[src/rtl/usb_fs_tx.sv]
// USB full-speed packet transmitter: SYNC, NRZI + bit-stuffed data (LSB first), EOP.
// Each line symbol is held for CLKS_PER_BIT clocks; bytes arrive on a valid/ready stream.
module usb_fs_tx #(
    parameter int CLKS_PER_BIT = 4
) (
    input  logic       clk_48,
    input  logic       reset,
    input  logic       in_valid,
    input  logic [7:0] in_data,
    input  logic       in_last,
    output logic       in_ready,
    output logic       tx_se0,
    output logic       tx_j,
    output logic       tx_en,
    output logic       busy,
    output logic       underrun
);
    localparam int TW = $clog2(CLKS_PER_BIT);

    typedef enum logic [2:0] {S_IDLE, S_SYNC, S_DATA, S_EOP_SE0, S_EOP_J} state_t;

    state_t          state_q, state_d;
    logic [TW-1:0]   timer_q, timer_d;
    logic [2:0]      bit_q, bit_d;
    logic [2:0]      ones_q, ones_d;
    logic [7:0]      shift_q, shift_d;
    logic            line_q, line_d;
    logic            stuff_q, stuff_d;
    logic            last_q, last_d;
    logic            fin_q, fin_d;

    logic            tc, end_of_byte, need_byte, need_stuff, nb_val;
    logic [2:0]      nb_idx;

    // While a stuff bit is on the line, bit_q already points at the next data bit.
    assign tc          = (timer_q == TW'(CLKS_PER_BIT - 1));
    assign end_of_byte = (state_q == S_SYNC || state_q == S_DATA) && !stuff_q && (bit_q == 3'd7);
    assign need_byte   = end_of_byte && (state_q == S_SYNC || !last_q);
    assign need_stuff  = !stuff_q && (ones_q == 3'd6);
    assign nb_idx      = stuff_q ? bit_q : bit_q + 3'd1;

    always_comb begin
        nb_val = 1'b0;
        if (need_byte)
            nb_val = in_data[0];
        else if (state_q == S_SYNC)
            nb_val = (nb_idx == 3'd7);
        else
            nb_val = shift_q[nb_idx];
    end

    always_ff @(posedge clk_48) begin
        if (reset) begin
            state_q <= S_IDLE;
            timer_q <= '0;
            bit_q   <= '0;
            ones_q  <= '0;
            shift_q <= '0;
            line_q  <= 1'b1;
            stuff_q <= 1'b0;
            last_q  <= 1'b0;
            fin_q   <= 1'b0;
        end else begin
            state_q <= state_d;
            timer_q <= timer_d;
            bit_q   <= bit_d;
            ones_q  <= ones_d;
            shift_q <= shift_d;
            line_q  <= line_d;
            stuff_q <= stuff_d;
            last_q  <= last_d;
            fin_q   <= fin_d;
        end
    end

    always_comb begin
        state_d = state_q;
        timer_d = timer_q;
        bit_d   = bit_q;
        ones_d  = ones_q;
        shift_d = shift_q;
        line_d  = line_q;
        stuff_d = stuff_q;
        last_d  = last_q;
        fin_d   = fin_q;
        case (state_q)
            S_IDLE: begin
                if (in_valid) begin
                    state_d = S_SYNC;
                    timer_d = '0;
                    bit_d   = '0;
                    ones_d  = '0;
                    stuff_d = 1'b0;
                    last_d  = 1'b0;
                    fin_d   = 1'b0;
                    line_d  = 1'b0;   // first SYNC zero toggles J to K
                end
            end
            S_SYNC, S_DATA: begin
                timer_d = tc ? '0 : timer_q + TW'(1);
                if (tc) begin
                    if (need_byte && !in_valid) begin
                        state_d = S_EOP_SE0;
                        bit_d   = '0;
                    end else if (fin_q || (end_of_byte && !need_byte && !need_stuff)) begin
                        state_d = S_EOP_SE0;
                        bit_d   = '0;
                        stuff_d = 1'b0;
                    end else begin
                        if (need_byte) begin
                            shift_d = in_data;
                            last_d  = in_last;
                            state_d = S_DATA;
                        end
                        bit_d = nb_idx;
                        if (need_stuff) begin
                            stuff_d = 1'b1;
                            line_d  = ~line_q;
                            ones_d  = '0;
                            if (end_of_byte && !need_byte)
                                fin_d = 1'b1;
                        end else begin
                            stuff_d = 1'b0;
                            line_d  = nb_val ? line_q : ~line_q;
                            ones_d  = nb_val ? ones_q + 3'd1 : 3'd0;
                        end
                    end
                end
            end
            S_EOP_SE0: begin
                timer_d = tc ? '0 : timer_q + TW'(1);
                if (tc) begin
                    if (bit_q == 3'd1) begin
                        state_d = S_EOP_J;
                        bit_d   = '0;
                    end else begin
                        bit_d = bit_q + 3'd1;
                    end
                end
            end
            S_EOP_J: begin
                timer_d = tc ? '0 : timer_q + TW'(1);
                if (tc)
                    state_d = S_IDLE;
            end
            default: state_d = S_IDLE;
        endcase
    end

    always_comb begin
        tx_en    = (state_q != S_IDLE);
        busy     = (state_q != S_IDLE);
        tx_se0   = (state_q == S_EOP_SE0);
        in_ready = tc && need_byte && in_valid;
        underrun = tc && need_byte && !in_valid;
        case (state_q)
            S_SYNC, S_DATA: tx_j = line_q;
            S_EOP_SE0:      tx_j = 1'b0;
            default:        tx_j = 1'b1;
        endcase
    end
endmodule

[config.mk]
export PLATFORM = asap7
export DESIGN_NAME = usb_fs_tx
export DESIGN_NICKNAME = d
export VERILOG_FILES = /design/src/rtl/usb_fs_tx.sv
export SDC_FILE = /design/constraint.sdc
export NUM_CORES = 1
export LEC_CHECK = 0
export ABC_AREA = 1
export ABC_CLOCK_PERIOD_IN_PS = 860
export CORE_ASPECT_RATIO = 0.9
export CORE_MARGIN = 1.5
export CORE_UTILIZATION = 50
export CORNER = TC
export DETAILED_ROUTE_END_ITERATION = 7
export DONT_BUFFER_PORTS = 1
export GPL_ROUTABILITY_DRIVEN = 0
export PLACE_DENSITY = 0.68
export SLEW_MARGIN = 20
export SYNTH_ARGS = -nofsm -noshare
export SYNTH_HDL_FRONTEND = slang
export SYNTH_SLANG_ARGS = --single-unit
[constraint.sdc]
# times in ps, capacitances in fF
create_clock -name clk_48 -period 860 [get_ports clk_48]
set_input_delay 43 -clock clk_48 [delete_from_list [all_inputs] [get_ports clk_48]]
set_output_delay 43 -clock clk_48 [all_outputs]
set_load 5 [all_outputs]
==> results of run 1 <==
[per-layer routing]
metal  vias to the layer above  part of all wire  wire length, µm
M4                          11             0.072               30
M6                           0                 0                0
M7                           -                 0                0
M3                          59              0.47              198
M2                         900              0.43              179
M5                           0             0.024               10
M1                         685                 -                -
[repair_timing]
action	4_1_cts	5_1_grt
endpoints found under the setup margin	0	0
endpoints found under the hold margin	16	0
hold buffers	9	0
[worst paths after layout]
| path | endpoint | from | cells past startpoint | slack (ps) |
|---|---|---|---|---|
| max | underrun | stuff_q | 4 | 502 |
| max reg2reg | shift_q[2] | state_q[1] | 10 | 505 |
| min reg2reg | fin_q | fin_q | 1 | 59 |
| min | shift_q[5] | in_data[5] | 2 | 7 |
[cell families (layout without fill, tap and decap cells)]
group           Yosys count  count (layout)  synth area share
compound gates           72              72             0.321
xor+xnor                  7               7            0.0444
buf+inv                  36              41            0.0979
flops                    23              23             0.265
simple gates             67              67             0.272
[area by class of cell]
class / instances / share of cell area
Sequential cell: 23 / 0.251
Tap cell: 48 / 0.0525
Timing Repair Buffer: 9 / 0.0246
Multi-Input combinational cell: 146 / 0.604
Clock buffer: 4 / 0.0158
Inverter: 28 / 0.0514
[per-stage QoR]
step,hold slack (ps),instances
2_1_floorplan,51.1,205
3_3_place_gp,41.2,245
3_5_place_dp,41.2,245
4_1_cts,7.18,258
5_1_grt,5.09,258
6_report,7.00,258
[sequential cells by signal, summed over array words and instances, names as in the netlist]
signal / count
ones_q: 3
line_q: 1
bit_q: 3
stuff_q: 1
timer_q: 2
fin_q: 1
state_q: 3
last_q: 1
shift_q: 8
[power breakdown]
group          total, mW  switching [mW]  internal, mW
Clock             0.0185          0.0100       0.00849
Sequential        0.0525         0.00945        0.0431
Combinational      0.121          0.0757        0.0452
Total              0.192          0.0952        0.0967
[synthesized netlist by cell type, drive strengths merged, types with 4 or more instances]
library cell	count
NOR2	31
AO21	11
NAND3	4
INV	28
AOI21	26
AND3	5
XOR2	5
BUF	8
NAND2	12
DFFHQN	23
OA21	14
AND2	7
OAI21	16
[worst max-delay path, cell delays in order, from the launching register on]
cell and delay (ps):
DFFHQNx1 105, AND3x4 57, NAND3x2 32, NOR2x1 30, AND2x2 36
==> flow_metrics.tcl, run 1 <==
set metrics [dict create \
    outcome "completed" \
    grtUsagem4 0.0189 \
    fin_crit_ps 358 \
    ys_seq_elements 23 \
    critical_path_class "reg2out" \
    fin_ws_ps 502 \
    fin_nets 223 \
    postLayoutCellArea_um2 26.7 \
    yosys.area.top_type "DFFHQNx1" \
    start_kind "flip-flop" \
    overflow 0 \
    wl_per_cell_um 1.62 \
    slew_violations 0 \
    cts-resized-gates 0 \
    cts.path.max_buffers 2 \
    hp-class "in2reg" \
    seq_area_um2 6.71 \
    relSlewSlack 0.616 \
    io_pins 18 \
    core_um2 48.3 \
    diodes 0 \
    grt_pass1_vias 1611 \
    synthArstFlopShare 0 \
    syn-num-nets 217 \
    netlist_instances 205 \
    die_h_um 9.75 \
    setup_viol 0 \
    skew_ps 5.28 \
    final_cell_mix "29 x NOR2x1, 26 x AOI21x1, 23 x DFFHQNx1" \
    multiInputGateArea_um2 16.1 \
    layout-drive-gt1-share 0.271 \
    fin_util 0.553 \
    grt_start_max_net_pins 17 \
    endpoint_kind "output pin" \
    use_m3 0.101 \
    cts-root-buf "BUFx2" \
    cts_inserted_buffers 3 \
    syn_to_final_growth_pct 5.41 \
    dp_slack_ps 509 \
    ir_drop_mv 1.47 \
    post-route-period-util 0.417 \
    synth_flop_cell "DFFHQNx1" \
    hold_viol_final 0 \
    synth_area_um2 25.3 \
    fill_cells 255 \
    die-area_um2 102 \
    placed_area_um2 25.6 \
    drv_cap 0 \
    avgSynthCellArea_um2 0.123 \
    ant_nets 0 \
    worst_slew_pin_slew_ps 123 \
    track_usage 0.0520 \
    hpwl_um 330 \
    ys_seq_area_frac 0.265 \
    clkLatencyLatePin_ps 51 \
    finalPower_mw 0.192 \
    synthTopCellsByArea "DFFHQNx1 26%, AOI21x1 12%, NOR2x1 10%" \
    numPortBuffers 0 \
    use_m2 0.115 \
    arrival_ps 315 \
    die_x_um 10.5 \
    num_vias 1655 \
    grt_first_pass_wirelength_um 712 \
    busiest_layer "M2" \
    drt_wl_total_um 419 \
    start_util 0.524 \
    cts_sinks 23 \
    clk_pin_slew_worst_paths_ps 42 \
    synth_top_area_frac 0.265 \
    dr.first_iter.drc_count 17 \
    cp_max_fo 11 \
    required_ps 817 \
    fmax_mhz 2790 \
    tns_ps 0 \
    cts_tree "done" \
    postCtsSetupBuffers 0 \
    via_per_inst 6.41 \
    rsz0062_at_grt "no" \
    synth_cell_types 37 \
    drc 0 \
    final_common_cell "NOR2x1" \
    rows 24 \
    yosysWarnings 1 \
    htree_num_levels 1 \
    leakage_nw 22.1 \
    dr.pass1.iters 4 \
    p_per_area_mw_per_mm2 7190 \
]
Note: power is estimated with default switching activity, not from simulation.
==> run 2: changes to the inputs <==
Settings changed: ABC_CLOCK_PERIOD_IN_PS 860 to 320, PLACE_DENSITY 0.68 to 0.7.
Clock period 860 ps to 320 ps, I/O delays scaled along.
==> run 2 against run 1 <==
The run now ends with negative hold slack unresolved. First-iteration DRC count grew 5.9%. Worst setup slack got worse by 490 ps. Routed wire length increased by 11%. Die area unchanged. Critical path type is now reg2reg. Critical endpoint is now shift_q[5]. Largest power group unchanged.
==> flow_metrics.tcl, run 2 (synthesized netlist as in run 1, its figures left out) <==
set metrics [dict create \
    track_usage 0.0540 \
    hpwl_um 357 \
    drv_cap 0 \
    numPortBuffers 0 \
    die_h_um 9.75 \
    cts_hold_buf 16 \
    grt_first_pass_wirelength_um 750 \
    critical_path_class "reg2reg" \
    layoutNonFillerInstCount 289 \
    drc 0 \
    violations "negative hold slack" \
    die_x_um 10.5 \
    outcome "finished, violations left" \
    skew_ps 4.32 \
    post-route-period-util 0.976 \
    fin_nets 254 \
    leakage_nw 26.8 \
    hold_slack_ps -48.5 \
    required_ps 360 \
    dr.first_iter.drc_count 18 \
    syn_to_final_growth_pct 17.1 \
    cts_inserted_buffers 3 \
    slew_violations 0 \
    ir_drop_mv 4.88 \
    rows 24 \
    fin_crit_ps 312 \
    setup_viol 0 \
    overflow 0 \
    fill_cells 270 \
    cts.path.max_buffers 2 \
    start_util 0.524 \
    cts_tree "done" \
    tns_ps 0 \
    hp-class "in2reg" \
    hold_viol_final 16 \
    clkLatencyLatePin_ps 49 \
    via_per_inst 6.46 \
    drt_wl_total_um 467 \
    final_cell_mix "28 x NOR2x1, 26 x AOI21x1, 23 x DFFHQNx1" \
    cp_max_fo 8 \
    cts_sinks 23 \
    core_um2 48.3 \
    final_common_cell "NOR2x1" \
    clk_pin_slew_worst_paths_ps 41 \
    dp.cells 259 \
    dr.pass1.iters 3 \
    grt_start_max_net_pins 18 \
    cts-root-buf "BUFx2" \
    arrival_ps 352 \
    die-area_um2 102 \
    worst_slew_pin_slew_ps 62.1 \
    largest_reg_flops 8 \
    relSlewSlack 0.806 \
    grt_pass1_vias 1688 \
    io_pins 18 \
    start_kind "flip-flop" \
    regMostFlops "shift_q" \
    htree_num_levels 1 \
    p_per_area_mw_per_mm2 20600 \
    num_vias 1866 \
    fmax_mhz 3200 \
    ant_nets 0 \
    wl_per_cell_um 1.62 \
    rsz0062_at_grt "yes" \
    diodes 0 \
    endpoint_kind "flip-flop" \
    layout-drive-gt1-share 0.382 \
]
run 2: changes by cell type in the layout (fill, tap and decap cells not counted), moves of 2 or more:
| cell | change |
|---|---|
| NAND2x2 | +2 |
| BUFx3 | +22 |
| BUFx6f | +4 |
| BUFx2 | +5 |
run 2: timing repair:
item | 4_1_cts | 5_1_grt
pin swaps | 0 | 19
setup buffers | 1 | 10
gates resized for setup | 0 | 9
endpoints found under the setup margin | 4 | 16
cloned | 0 | 1
hold endpoints to repair | 21 | 16
run 2: worst max-delay path, stage by stage, from the launching register on:
cell and delay [ps]:
DFFHQNx1 76, INVx2 16, AO21x2 26, NOR2x2 20
NAND3x2 25, NOR2x2 22, INVx3 14, AND3x4 35
NAND2x2 23, AOI21x1 18, OA21x2 23
run 2: stage by stage:
step                      power, mW  setup WS (ps)  hold slack [ps]  cell area [µm²]   util
final                         0.610           7.78            -48.5             29.6  0.614
after global routing          0.632          -2.04            -50.8             29.6  0.614
after CTS                     0.554           1.15            -48.1             28.4  0.589
after detailed placement      0.505           1.33             13.6             26.9  0.557
after global placement        0.502           7.45             13.4             26.9  0.557
after floorplan               0.451          -8.08             24.1             25.3      -
run 2: path summary, 6_finish.rpt:
path	cells past startpoint	startpoint	to	slack [ps]
max reg2reg	10	state_q[1]	shift_q[5]	8
min	1	reset	last_q	-48
max	10	state_q[1]	shift_q[5]	8
min reg2reg	1	fin_q	fin_q	59
run 2: metal layers:
metal | track usage | wire [µm]
M4 | 0.0181 | 42
M2 | 0.128 | 191
M7 | 0 | 0
M6 | 0 | 0
M3 | 0.106 | 226
M5 | 0.00761 | 6
run 2: where the power goes:
part           internal [mW]  leakage (nW)  switching [mW]
Combinational          0.199          21.4           0.240
Clock                 0.0128         0.273          0.0267
Sequential             0.116          5.09          0.0155
run 2: area by class of cell:
class | count | area, µm² | share of cell area
Timing Repair Buffer | 39 | 3.46 | 0.117
Clock buffer | 4 | 0.292 | 0.00984
Tap cell | 48 | 1.40 | 0.0472
Inverter | 28 | 1.39 | 0.0467
Multi-Input combinational cell | 147 | 16.4 | 0.553
Sequential cell | 23 | 6.71 | 0.226
==> run 3: changes to the inputs <==
Settings changed: CTS_CLUSTER_DIAMETER from default to 30, REMOVE_ABC_BUFFERS from default to 1, SETUP_SLACK_MARGIN from default to 30.0.
==> run 3 against run 2 <==
The run still ends with negative hold slack unresolved. Clock power increased by 76%. Clock skew increased by 0.82 ps. Fmax increased by 0.65%. Critical path type unchanged.
==> flow_metrics.tcl, run 3 (synthesized netlist as in run 1, its figures left out) <==
set metrics [dict create \
    num_vias 1873 \
    layout-drive-gt1-share 0.417 \
    required_ps 359 \
    p_per_area_mw_per_mm2 21400 \
    io_pins 18 \
    m4RoutedLength_um 33 \
    hp-class "in2reg" \
    leakage_nw 30.1 \
    cts_inserted_buffers 3 \
    cts_sinks 23 \
    cts.path.max_buffers 2 \
    drt_wl_total_um 495 \
    dr.first_iter.drc_count 25 \
    rows 24 \
    cts_tree "done" \
    ir_drop_mv 4.43 \
    core_um2 48.3 \
    slew_violations 0 \
    die-area_um2 102 \
    arrival_ps 350 \
    diodes 0 \
    grt_first_pass_wirelength_um 816 \
    final_common_cell "BUFx3" \
    fmax_mhz 3220 \
    wl_per_cell_um 1.68 \
    grt_start_max_net_pins 18 \
    fin_ws_ps 9.80 \
    drc 0 \
    track_usage 0.0596 \
    drt-m2-wl_um 182 \
    dr.pass1.iters 3 \
    overflow 0 \
    fin_util 0.646 \
    dp_slack_ps 3.33 \
    skew_ps 5.14 \
    post-route-period-util 0.969 \
    drv_cap 0 \
    largest_reg_flops 8 \
    grt_pass1_vias 1817 \
    worst_slew_pin_slew_ps 55.1 \
    fin_nets 260 \
    htree_num_levels 1 \
    endpoint_kind "flip-flop" \
    critical_path_class "reg2reg" \
    clkLatencyLatePin_ps 51 \
    start_kind "flip-flop" \
    violations "negative hold slack" \
    start_util 0.524 \
    die_h_um 9.75 \
    dr_wl_m3_um 261 \
    rsz0062_at_grt "yes" \
    cts_hold_buf 9 \
    final_cell_mix "27 x BUFx3, 26 x AOI21x1, 25 x NOR2x1" \
    hold_viol_final 16 \
    regMostFlops "shift_q" \
    clk_pin_slew_worst_paths_ps 45 \
    cts-root-buf "BUFx2" \
    via_per_inst 6.35 \
    cp_max_fo 8 \
    fin_crit_ps 310 \
    setup_viol 0 \
    hpwl_um 365 \
    outcome "finished, violations left" \
    ant_nets 0 \
    die_x_um 10.5 \
    relSlewSlack 0.828 \
    numPortBuffers 0 \
    syn_to_final_growth_pct 23.3 \
    hold_slack_ps -49.1 \
]
-- run 3: changes by cell type in the layout (fill, tap and decap cells not counted), sizes merged --
cell | before | now
BUF | 43 | 49
-- run 3: path summary, 6_finish.rpt --
kind | cells past startpoint | slack, ps | from | endpoint
min reg2reg | 1 | 58 | fin_q | fin_q
min | 1 | -49 | reset | stuff_q
max reg2reg | 10 | 10 | state_q[0] | shift_q[2]
max | 10 | 10 | state_q[0] | shift_q[2]
-- run 3: through the flow --
step                setup TNS [ps]  instances  cell area [µm²]  total power [mW]  hold slack (ps)
finish                           0        295             31.2             0.667            -49.1
detailed placement               0        261             27.1             0.510             14.7
CTS                              0        289             30.5             0.637            -49.7
global placement                 0        261             27.1             0.505             14.5
floorplan                    -40.3        197             24.2             0.439             10.7
global route                     0        295             31.2             0.689            -51.1
-- run 3: final cells by class --
cell class | count | area (µm²)
multi-input cells | 147 | 16.8
well taps | 48 | 1.40
fillers | 253 | 17.1
clock buffers | 4 | 0.656
repair buffers | 45 | 4.30
flip-flops and latches | 23 | 6.71
inverters | 28 | 1.39
-- run 3: worst max-delay path, cell delays in order, from the launching register on --
cell and delay (ps):
DFFHQNx1 71, INVx2 15, BUFx3 21, AO21x2 31, NAND3x2 26, NOR2x2 19
INVx3 13, AND3x4 35, NAND2x2 22, BUFx3 26, AOI211x1 14
-- run 3: layer usage --
| layer | vias to the layer above | global-route usage | part of all wire |
|---|---|---|---|
| M4 | 20 | 0.0181 | 0.067 |
| M7 | - | 0 | 0 |
| M6 | 0 | 0 | 0 |
| M3 | 96 | 0.125 | 0.53 |
| M2 | 997 | 0.127 | 0.37 |
| M1 | 760 | - | - |
| M5 | 0 | 0.0156 | 0.036 |
-- run 3: what timing repair did --
| item | 4_1_cts | 5_1_grt |
|---|---|---|
| setup endpoints to repair | 23 | 25 |
| cloned | 1 | 0 |
| pin swaps | 22 | 14 |
| hold endpoints to repair | 22 | 16 |
| gates resized for setup | 13 | 5 |
| setup buffers | 14 | 6 |
-- run 3: report_power, final --
| part | switching [mW] | internal (mW) |
|---|---|---|
| Combinational | 0.251 | 0.216 |
| Clock | 0.0290 | 0.0406 |
| Sequential | 0.0157 | 0.116 |
